File: src/rtl/serial_slice_adder.sv
// Wide adder/subtractor that pushes operands LSB-first through one SLICE-bit adder per cycle.
// Optional signed-overflow output: define SERIAL_SLICE_ADDER_OVF_EN.
module serial_slice_adder #(
  parameter int WIDTH = 64,
  parameter int SLICE = 16
) (
  input  logic             clk,
  input  logic             rst_n,
  input  logic             in_valid,
  output logic             in_ready,
  input  logic [WIDTH-1:0] A,
  input  logic [WIDTH-1:0] B,
  input  logic             Cin,
  input  logic             sub,
  output logic             out_valid,
  input  logic             out_ready,
  output logic [WIDTH-1:0] S,
  output logic             Cout,
  output logic             busy
`ifdef SERIAL_SLICE_ADDER_OVF_EN
  ,
  output logic             ovf
`endif
);

  localparam int NSLICE = WIDTH / SLICE;
  localparam int CW     = (NSLICE > 1) ? $clog2(NSLICE) : 1;
  localparam logic [CW-1:0] LAST = CW'(NSLICE - 1);

  // Handshakes: a transfer happens on a rising edge where valid && ready are both 1.
  // in_valid/out_ready may change freely; in_ready/out_valid are registered.
  typedef enum logic [1:0] {
    IDLE = 2'd0,
    RUN  = 2'd1,
    DONE = 2'd2
  } state_t;

  state_t state, state_next;

  logic [WIDTH-1:0] a_q, b_q, acc, acc_next;
  logic             carry;
  logic [CW-1:0]    cnt;
  logic [SLICE-1:0] a_sl, b_sl, sum_sl;
  logic             c_sl;
  logic             accept, last;

  assign accept = (state == IDLE) && in_valid && in_ready;
  assign last   = (cnt == LAST);
  assign busy   = (state != IDLE);

  // Slice mux and the single shared SLICE-bit adder.
  always_comb begin
    a_sl = '0;
    b_sl = '0;
    for (int k = 0; k < NSLICE; k++) begin
      if (cnt == CW'(k)) begin
        a_sl = a_q[k*SLICE +: SLICE];
        b_sl = b_q[k*SLICE +: SLICE];
      end
    end
  end

  assign {c_sl, sum_sl} = {1'b0, a_sl} + {1'b0, b_sl} + {{SLICE{1'b0}}, carry};

  // Accumulator with the current slice merged in, so the last slice can go straight to S.
  always_comb begin
    acc_next = acc;
    for (int k = 0; k < NSLICE; k++) begin
      if (cnt == CW'(k)) acc_next[k*SLICE +: SLICE] = sum_sl;
    end
  end

  always_ff @(posedge clk or negedge rst_n) begin
    if (!rst_n) state <= IDLE;
    else        state <= state_next;
  end

  always_comb begin
    state_next = state;
    case (state)
      IDLE:    if (accept) state_next = RUN;
      RUN:     if (last) state_next = DONE;
      DONE:    if (out_valid && out_ready) state_next = IDLE;
      default: state_next = IDLE;
    endcase
  end

  always_ff @(posedge clk or negedge rst_n) begin
    if (!rst_n) begin
      a_q       <= '0;
      b_q       <= '0;
      acc       <= '0;
      carry     <= 1'b0;
      cnt       <= '0;
      S         <= '0;
      Cout      <= 1'b0;
      out_valid <= 1'b0;
      in_ready  <= 1'b0;
`ifdef SERIAL_SLICE_ADDER_OVF_EN
      ovf       <= 1'b0;
`endif
    end else begin
      // in_ready tracks "next state is IDLE", so it drops on accept and rises on hand-off.
      in_ready <= (state_next == IDLE);
      case (state)
        IDLE: begin
          if (accept) begin
            a_q   <= A;
            b_q   <= sub ? ~B : B;
            carry <= sub | Cin;
            cnt   <= '0;
          end
        end
        RUN: begin
          acc   <= acc_next;
          carry <= c_sl;
          cnt   <= last ? '0 : cnt + 1'b1;
          if (last) begin
            S         <= acc_next;
            Cout      <= c_sl;
            out_valid <= 1'b1;
`ifdef SERIAL_SLICE_ADDER_OVF_EN
            ovf <= (a_q[WIDTH-1] == b_q[WIDTH-1]) && (acc_next[WIDTH-1] != a_q[WIDTH-1]);
`endif
          end
        end
        DONE: begin
          if (out_ready) out_valid <= 1'b0;
        end
        default: ;
      endcase
    end
  end

endmodule

File: config.mk
export PLATFORM = ihp-sg13g2
export DESIGN_NAME = serial_slice_adder
export DESIGN_NICKNAME = d
export VERILOG_FILES = /design/src/rtl/serial_slice_adder.sv
export SDC_FILE = /design/constraint.sdc
export NUM_CORES = 1
export LEC_CHECK = 0
export BUFFER_PORTS_ARGS = -buffer_cell sg13g2_buf_1
export CELL_PAD_IN_SITES_DETAIL_PLACEMENT = 0
export CELL_PAD_IN_SITES_GLOBAL_PLACEMENT = 1
export CORE_AREA = 20 20 174 330
export DETAILED_ROUTE_END_ITERATION = 8
export DIE_AREA = 0 0 194 350
export PLACE_DENSITY_LB_ADDON = 0.1
export SLEW_MARGIN = 30
export SYNTH_ARGS = -nofsm -noshare
export SYNTH_HDL_FRONTEND = slang
export SYNTH_SLANG_ARGS = --single-unit
File: constraint.sdc
create_clock -name clk -period 2.1 [get_ports clk]
set_input_delay 0.21 -clock clk [delete_from_list [all_inputs] [get_ports clk]]
set_output_delay 0.21 -clock clk [all_outputs]
set_load 0.1 [all_outputs]
==> metrics.txt, run 1 <==
count of TritonRoute iterations in the first routing pass=4; count of pins on the block boundary=around 200; clock buffers created by TritonCTS=40; wirelength, routed=42310 um; Clock Latency Late Sink=0.26 ns; class of the most critical hold timing path=in -> reg; CTS tree=done; period utilisation layout=0.9304; remaining global-route overflow=0; Syn Nets=1185; most frequent cells in the layout=sg13g2_buf_1 (341), sg13g2_dfrbpq_1 (248), sg13g2_mux2_1 (123); clock tree sinks=248; final hold viol count=0; Final Setup Violations=0; pins over their fanout limit=0; endpoint arrival time on the critical path=about 2.1 ns; area of the die=67900 sq um; wire length of the first global-routing pass=63760 um; timing-limited maximum frequency=0.5118 GHz; register clock-pin slew on the reported worst setup and hold paths=approximately 0.02 ns; Starting Density=0.4654; critical setup path kind=reg -> reg; Metal4 Routed Length=625 um; type of element launching the critical path=flop; Die Span X=194 um; number of global-route vias before repair=between 9000 and 10000; die height=350 um; pin count of the biggest net entering global routing=9; clock period minus final worst setup slack=1.954 ns; Max Buffers Root-to-Sink=3; number of fillers in the final layout=2530; area overhead of the layout relative to synthesis=17.82%; Port-buffer cells=approximately 200; number of synthesized register bits=about 250; Wirelength per Cell=30.88 um; H-tree depth=3; MaxCap Viol Count=0; Slew Viols, Final=0; count of vias placed by the detailed router=8421; netlist area before placement=about 22000 sq um; layout cell share with drive strength beyond 1=0.05182; most common cell after layout, fill and taps aside=sg13g2_buf_1; RSZ-0062 raised after global routing=true; routing usage on Metal2=0.2070; number of antenna violations at the first check in global routing=0; number of violations reported at the end of detailed-routing iteration 0=338; Detailed Place HPWL=~34000 um; GRT Total Usage=0.08294; worst hold slack=approximately 0.14 ns; slew of the pin with the lowest slew margin=between 0.5 and 0.6 ns; largest fanout on the critical path=7; Via density=6.147; post-synth cell types=30; crit end category=flop; total length of routed Metal3 wires=19100 um; result of the run=complete, no violations; skew final=0.005897 ns; well-tap cell count=0; Metal4 Usage GRT=0.001352; post-route ant nets=0; Most Crowded Layer GR=Metal2; required time of the worst setup path=2.22 ns; Metal2 routed wirelength after detailed routing=22590 um; clock root buffer master=sg13g2_buf_16; GR Metal3 Demand/Resource=0.1305; number of instances in the synthesized netlist=~1100; Max-slew headroom=0.7824; sequential element share of the synthesized area=0.5551; Core Footprint=47030 sq um; Final GP Congestion=0.5446; Remaining DRCs=0; num rows=a little over 80; warning count from the yosys run=1; Avg Synthesized Cell Area=20.82 sq um; nets=1505; diodes inserted=0
==> state kept, by name, summed over array words and instances, names as in the netlist, 2 cells and up <==
signal and cells:
S 64, a_q 64, acc 48, b_q 64
cnt 2, state 2
==> cell usage after synthesis <==
cell type | n | area [sq um]
sg13g2_a21o_1 | 20 | 254.0
sg13g2_a21oi_1 | 86 | 780.2
sg13g2_a21oi_2 | 1 | 14.52
sg13g2_a221oi_1 | 9 | 130.6
sg13g2_a22oi_1 | 5 | 54.24
sg13g2_and2_1 | 10 | 90.72
sg13g2_and3_1 | 3 | 38.10
sg13g2_buf_1 | 74 | 537.1
sg13g2_buf_16 | 1 | 45.36
sg13g2_buf_2 | 7 | 63.50
sg13g2_buf_4 | 3 | 43.55
sg13g2_buf_8 | 6 | 141.5
sg13g2_dfrbpq_1 | 248 | 12150
sg13g2_inv_1 | 7 | 38.10
sg13g2_mux2_1 | 123 | 2232
sg13g2_mux4_1 | 32 | 1219
sg13g2_nand2_1 | 52 | 377.4
sg13g2_nand2b_1 | 7 | 63.50
sg13g2_nand3_1 | 42 | 381.0
sg13g2_nand3b_1 | 3 | 38.10
sg13g2_nand4_1 | 9 | 97.98
sg13g2_nor2_1 | 98 | 711.2
sg13g2_nor2b_1 | 5 | 45.36
sg13g2_nor3_1 | 31 | 281.2
sg13g2_o21ai_1 | 61 | 553.4
sg13g2_or2_1 | 11 | 99.79
sg13g2_or3_1 | 2 | 25.40
sg13g2_or4_1 | 1 | 14.52
sg13g2_xnor2_1 | 84 | 1219
sg13g2_xor2_1 | 10 | 145.2
==> final cells by class <==
cell class / count / area [sq um] / area share
multi-input combinational: 705 / 8871 / 0.3440
timing repair buffer: 369 / 2869 / 0.1112
inverter: 7 / 38.10 / 0.001478
sequential: 248 / 12150 / 0.4711
clock buffer: 41 / 1860 / 0.07212
==> what timing repair did <==
action | in CTS | in global routing
hold buffers | 0 | 0
setup endpoints to repair | 0 | 28
setup buffers | 0 | 4
resized for setup | 0 | 4
==> metal layers <==
| metal | part of all wire | vias to the layer above |
|---|---|---|
| Metal5 | 0 | - |
| Metal4 | 0.015 | 0 |
| Metal2 | 0.53 | 3794 |
| Metal3 | 0.45 | 71 |
| Metal1 | - | 4556 |
==> critical path, stage by stage, from the launching register on <==
cell,delay [ns]
sg13g2_dfrbpq_1,0.20
sg13g2_buf_8,0.11
sg13g2_buf_2,0.13
sg13g2_mux4_1,0.30
sg13g2_a22oi_1,0.11
sg13g2_and2_1,0.13
sg13g2_a21oi_2,0.09
sg13g2_a21oi_1,0.25
sg13g2_a21oi_1,0.08
sg13g2_or4_1,0.29
sg13g2_o21ai_1,0.11
==> kinds of logic (layout without fill, tap and decap cells) <==
kind of cell	after synthesis	in the layout	synth area share
mux	155	155	0.1577
simple gates	274	274	0.1035
buf+inv	98	417	0.03971
flops	248	248	0.5551
compound gates	182	182	0.08165
xor+xnor	94	94	0.06235
==> through the flow <==
step	cells	utilization	setup WS, ns	TNS, ns	instance area, sq um
finish	1370	0.5483	0.1463	0	25790
floorplan	1051	-	0.3234	0	21890
global route	1370	0.5483	-0.007478	-0.007478	25790
global placement	1325	0.5077	0.1056	0	23880
detailed placement	1325	0.5077	0.02775	0	23880
CTS	1366	0.5472	0.02841	0	25740
==> path summary, 6_finish.rpt <==
| check | cells past startpoint | slack (ns) | to | start |
|---|---|---|---|---|
| min | 2 | 0.14 | a_q[39] | A[39] |
| max in group asynchronous | 4 | 1.08 | S[37] | rst_n |
| max reg2reg | 10 | 0.15 | acc[27] | cnt[0] |
| max | 10 | 0.15 | acc[27] | cnt[0] |
| min reg2reg | 2 | 0.28 | acc[45] | acc[45] |
| min in group asynchronous | 2 | 0.48 | b_q[19] | rst_n |
Power of run 1 is not shown: default switching activity piles up to over one toggle a cycle in this logic, so the estimate is an artifact.
==> run 2: changes to the inputs <==
--- a/config.mk
+++ b/config.mk
@@ -8,9 +8,10 @@
 export BUFFER_PORTS_ARGS = -buffer_cell sg13g2_buf_1
 export CELL_PAD_IN_SITES_DETAIL_PLACEMENT = 0
 export CELL_PAD_IN_SITES_GLOBAL_PLACEMENT = 1
-export CORE_AREA = 20 20 174 330
+export CORE_AREA = 20 20 172 326
+export CTS_BUF_LIST = sg13g2_buf_2 sg13g2_buf_4 sg13g2_buf_8
 export DETAILED_ROUTE_END_ITERATION = 8
-export DIE_AREA = 0 0 194 350
+export DIE_AREA = 0 0 192 346
 export PLACE_DENSITY_LB_ADDON = 0.1
 export SLEW_MARGIN = 30
 export SYNTH_ARGS = -nofsm -noshare
==> metrics.txt, run 2 (synthesis results as in run 1) <==
result of the run=complete, no violations; Via density=6.233; RSZ-0062 raised after global routing=true; wirelength, routed=42440 um; post-route ant nets=0; cell-by-cell trace of the critical path=buf_8, mux4_1, buf_1, and2_1, a221oi_1, a21oi_2, a21o_1, a221oi_1, buf_2, a21o_1, nand3_1; setup TNS=0 ns; required time of the worst setup path=2.25 ns; most frequent cells in the layout=sg13g2_buf_1 (351), sg13g2_dfrbpq_1 (246), sg13g2_mux2_1 (123); MaxCap Viol Count=0; diodes inserted=0; crit end category=flop; Clock Latency Late Sink=0.28 ns; final hold viol count=0; combined flip-flop and latch cell area=between 10000 and 15000 sq um; delay of the slowest cell on the worst path=0.25 ns; nets=1516; die height=346 um; Wirelength per Cell=30.73 um; clock period minus final worst setup slack=1.963 ns; number of buffers and inverters on the critical path=3; slew of the pin with the lowest slew margin=0.4752 ns; worst path setup slack after routing=0.1372 ns; remaining global-route overflow=0; count of TritonRoute iterations in the first routing pass=4; worst hold slack=between 0.1 and 0.15 ns; number of antenna violations at the first check in global routing=0; number of fillers in the final layout=between 2000 and 2500; Detailed Place HPWL=34700 um; register clock-pin slew on the reported worst setup and hold paths=approximately 0.03 ns; Metal2 routed wirelength after detailed routing=22860 um; Port-buffer cells=201; period utilisation layout=0.9347; Final Setup Violations=0; Max-slew headroom=0.8105; area of the die=about 66000 sq um; skew final=0.01349 ns; num rows=80; largest fanout on the critical path=8; clock tree sinks=248; H-tree depth=3; timing-limited maximum frequency=around 0.51 GHz; pin count of the biggest net entering global routing=9; area overhead of the layout relative to synthesis=14.01%; count of vias placed by the detailed router=roughly 8600; number of global-route vias before repair=9058; Remaining DRCs=0; Setup Slack @ Placement=-0.001634 ns; wire length of the first global-routing pass=64850 um; Final GP Congestion=0.5494; largest delay contributor family on the critical path=compound AO/OA/AOI/OAI gates; Max Buffers Root-to-Sink=3; layout cell share with drive strength beyond 1=0.05358; area of combinational cells with multiple inputs=8872 sq um; type of element launching the critical path=flop; Die Span X=192 um; pins over their fanout limit=0; crit path max-delay cell type=sg13g2_dfrbpq_2; well-tap cell count=0; critical setup path kind=reg -> reg; Metal4 Routed Length=906 um; clock buffers created by TritonCTS=40; Core Footprint=45870 sq um; Starting Density=0.4771; most common cell after layout, fill and taps aside=sg13g2_buf_1; GRT Total Usage=0.08530; total length of routed Metal3 wires=approximately 19000 um; CTS tree=done; number of violations reported at the end of detailed-routing iteration 0=423; registers with the most flip-flops=S (64), a_q (64), b_q (64); count of pins on the block boundary=202; endpoint arrival time on the critical path=2.12 ns; clock root buffer master=sg13g2_buf_8; Slew Viols, Final=0; class of the most critical hold timing path=in -> reg
[run 2: changes by cell type in the layout (fill, tap and decap cells not counted), sizes merged]
| cell | change |
|---|---|
| buf | +11 |
[run 2: layout make-up]
type                       instances  area share
multi-input combinational        705      0.3556
inverter                           7    0.001527
timing repair buffer             380      0.1171
clock buffer                      41     0.03876
sequential                       248      0.4871
[run 2: final timing paths]
| path | startpoint | end | slack (ns) | depth (start not counted) |
|---|---|---|---|---|
| worst min-delay path | A[31] | a_q[31] | 0.11 | 2 |
| worst min register to register | acc[22] | acc[22] | 0.28 | 2 |
| min in group asynchronous | rst_n | b_q[51] | 0.34 | 2 |
| max in group asynchronous | rst_n | S[47] | 1.22 | 4 |
| worst max-delay path | cnt[0] | acc[14] | 0.14 | 11 |
| worst max register to register | cnt[0] | acc[14] | 0.14 | 11 |
[run 2: per-stage QoR]
stage | std cells | util | instance area, sq um
2_1_floorplan | 1051 | - | 21890
3_3_place_gp | 1326 | 0.5199 | 23850
3_5_place_dp | 1326 | 0.5199 | 23850
4_1_cts | 1368 | 0.5413 | 24830
5_1_grt | 1381 | 0.5440 | 24950
6_report | 1381 | 0.5440 | 24950
[run 2: what timing repair did]
item                                    4_1_cts  5_1_grt
gates resized for setup                       1        8
setup buffers                                 1       13
endpoints found under the setup margin        7       30
hold buffers                                  0        0
pin swaps                                     1        5
[run 2: routing by layer]
layer | up-vias | share of wire | global-route usage
Metal1 | 4572 | - | -
Metal2 | 3911 | 0.54 | 0.2166
Metal3 | 125 | 0.44 | 0.1317
Metal4 | 0 | 0.021 | 0.001117
Metal5 | - | 0 | 0
[run 2: worst register-to-register path: stages (launching register included)]
cell and delay (ns):
sg13g2_dfrbpq_2 0.25, sg13g2_buf_8 0.13, sg13g2_mux4_1 0.24, sg13g2_buf_1 0.12
sg13g2_and2_1 0.09, sg13g2_a221oi_1 0.15, sg13g2_a21oi_2 0.10, sg13g2_a21o_1 0.18
sg13g2_a221oi_1 0.23, sg13g2_buf_2 0.19, sg13g2_a21o_1 0.10, sg13g2_nand3_1 0.07
Power of run 2 is left out for the same reason.
==> run 3: changes to the inputs <==
==> config.mk (replaced) <==
export PLATFORM = ihp-sg13g2
export DESIGN_NAME = serial_slice_adder
export DESIGN_NICKNAME = d
export VERILOG_FILES = /design/src/rtl/serial_slice_adder.sv
export SDC_FILE = /design/constraint.sdc
export NUM_CORES = 1
export LEC_CHECK = 0
export BUFFER_PORTS_ARGS = -buffer_cell sg13g2_buf_1
export CELL_PAD_IN_SITES_DETAIL_PLACEMENT = 1
export CELL_PAD_IN_SITES_GLOBAL_PLACEMENT = 2
export CORE_AREA = 20 20 185 351
export CTS_BUF_LIST = sg13g2_buf_2 sg13g2_buf_4 sg13g2_buf_8
export DETAILED_ROUTE_END_ITERATION = 8
export DIE_AREA = 0 0 205 371
export PLACE_DENSITY = 0.83
export SLEW_MARGIN = 30
export SYNTH_ARGS = -nofsm -noshare
export SYNTH_HDL_FRONTEND = slang
export SYNTH_SLANG_ARGS = --single-unit
==> constraint.sdc (replaced) <==
create_clock -name clk -period 2.1 [get_ports clk]
set_input_delay 0.42 -clock clk [delete_from_list [all_inputs] [get_ports clk]]
set_output_delay 0.42 -clock clk [all_outputs]
set_load 0.1 [all_outputs]
==> metrics.txt, run 3 (synthesis results as in run 1) <==
result of the run=complete, no violations; slew of the pin with the lowest slew margin=between 0.4 and 0.5 ns; clock period minus final worst setup slack=1.951 ns; CTS tree=done; post-route ant nets=0; crit end category=flop; skew final=between 0.008 and 0.009 ns; class of the most critical hold timing path=reg -> reg; registers with the most flip-flops=S (64), a_q (64), b_q (64); Clock Latency Late Sink=~0.28 ns; final hold viol count=0; well-tap cell count=0; layout cell share with drive strength beyond 1=0.06438; type of element launching the critical path=flop; total length of routed Metal3 wires=between 15000 and 20000 um; number of violations reported at the end of detailed-routing iteration 0=313; GRT Total Usage=0.07921; diodes inserted=0; H-tree depth=3; register clock-pin slew on the reported worst setup and hold paths=about 0.03 ns; count of vias placed by the detailed router=8751; Metal4 Routed Length=864 um; origin of the worst min-delay path=acc[32]; count of pins on the block boundary=202; remaining global-route overflow=0; Max-slew headroom=0.8094; clock tree sinks=roughly 250; critical setup path kind=reg -> reg; clock root buffer master=sg13g2_buf_8; Metal2 routed wirelength after detailed routing=24960 um; worst setup path startpoint=cnt[1]; area overhead of the layout relative to synthesis=14.83%; Die Span X=205 um; period utilisation layout=0.9291; wire length of the first global-routing pass=69310 um; nets=~1500; Wirelength per Cell=32.66 um; num rows=86; most used cell, CP=sg13g2_o21ai_1; pin count of the biggest net entering global routing=9; Slew Viols, Final=0; Remaining DRCs=0; Via density=around 6.3; RSZ-0062 raised after global routing=true; Starting Density=0.4089; MaxCap Viol Count=0; die height=~370 um; cell-by-cell trace of the critical path=buf_8, buf_2, buf_8, buf_1, mux4_1, or2_2, o21ai_1, nand2_1, nand3_1, o21ai_1, xnor2_1, buf_2, o21ai_1; required time of the worst setup path=2.24 ns; area post-placement=roughly 24000 sq um; post-cts hold buffer count=0; timing-limited maximum frequency=0.5125 GHz; count of TritonRoute iterations in the first routing pass=4; delay of the slowest cell on the worst path=roughly 0.31 ns; crit path max-delay cell type=sg13g2_mux4_1; largest fanout on the critical path=8; number of global-route vias before repair=~9500; Detailed Place HPWL=37320 um; Core Footprint=53520 sq um; final design area excluding fillers=25130 sq um; endpoint arrival time on the critical path=2.09 ns; clock buffers created by TritonCTS=40; wirelength, routed=45660 um; number of fillers in the final layout=3477; most frequent cells in the layout=sg13g2_buf_1 (356), sg13g2_dfrbpq_1 (247), sg13g2_mux2_1 (123); area of the die=76060 sq um; Port-buffer cells=201; Final Setup Violations=0; Max Buffers Root-to-Sink=3; Final GP Congestion=~0.55; most common cell after layout, fill and taps aside=sg13g2_buf_1; pins over their fanout limit=0; worst r2r src=cnt[1]; number of antenna violations at the first check in global routing=0
-- run 3: final cells by class --
cell class | count | area, sq um | share of cell area
inverter | 7 | 38.10 | 0.001516
clock buffer | 41 | 967.1 | 0.03848
timing repair buffer | 397 | 3086 | 0.1228
multi-input combinational | 705 | 8889 | 0.3537
sequential | 248 | 12150 | 0.4835
-- run 3: worst paths after layout --
check,endpoint,slack [ns],cells after the start
max,acc[31],0.15,13
min,acc[32],0.28,2
max reg2reg,acc[31],0.15,13
min reg2reg,acc[32],0.28,2
max in group asynchronous,a_q[15],0.99,5
min in group asynchronous,b_q[59],0.50,1
-- run 3: per-stage QoR --
step | setup TNS (ns) | setup slack [ns] | cells | hold slack (ns) | util
2_1_floorplan | 0 | 0.3234 | 1051 | 0.2623 | -
3_3_place_gp | 0 | 0.07890 | 1329 | 0.2709 | 0.4467
3_5_place_dp | 0 | 0.008804 | 1330 | 0.2754 | 0.4468
4_1_cts | 0 | 0.01666 | 1371 | 0.2841 | 0.4649
5_1_grt | -0.1295 | -0.02588 | 1398 | 0.2656 | 0.4696
6_report | 0 | 0.1488 | 1398 | 0.2825 | 0.4696
-- run 3: metal layers --
metal,up-vias,part of all wire,GRT usage
Metal1,4614,-,-
Metal2,4044,0.55,0.2039
Metal3,93,0.43,0.1210
Metal4,0,0.019,0.0009211
Metal5,-,0,0
-- run 3: worst max-delay path, delay by kind of cell (launching register included) --
kind / cells / cell delay [ns]
buf+inv: 5 / 0.55
simple gates: 3 / 0.38
mux: 1 / 0.31
compound gates: 3 / 0.24
flops: 1 / 0.20
xor+xnor: 1 / 0.11
-- run 3: what timing repair did --
action                                  4_1_cts  5_1_grt
gates resized for setup                       1       13
setup buffers                                 0       27
endpoints found under the setup margin        1       65
pin swaps                                     0        5
Power of run 3 is left out for the same reason.
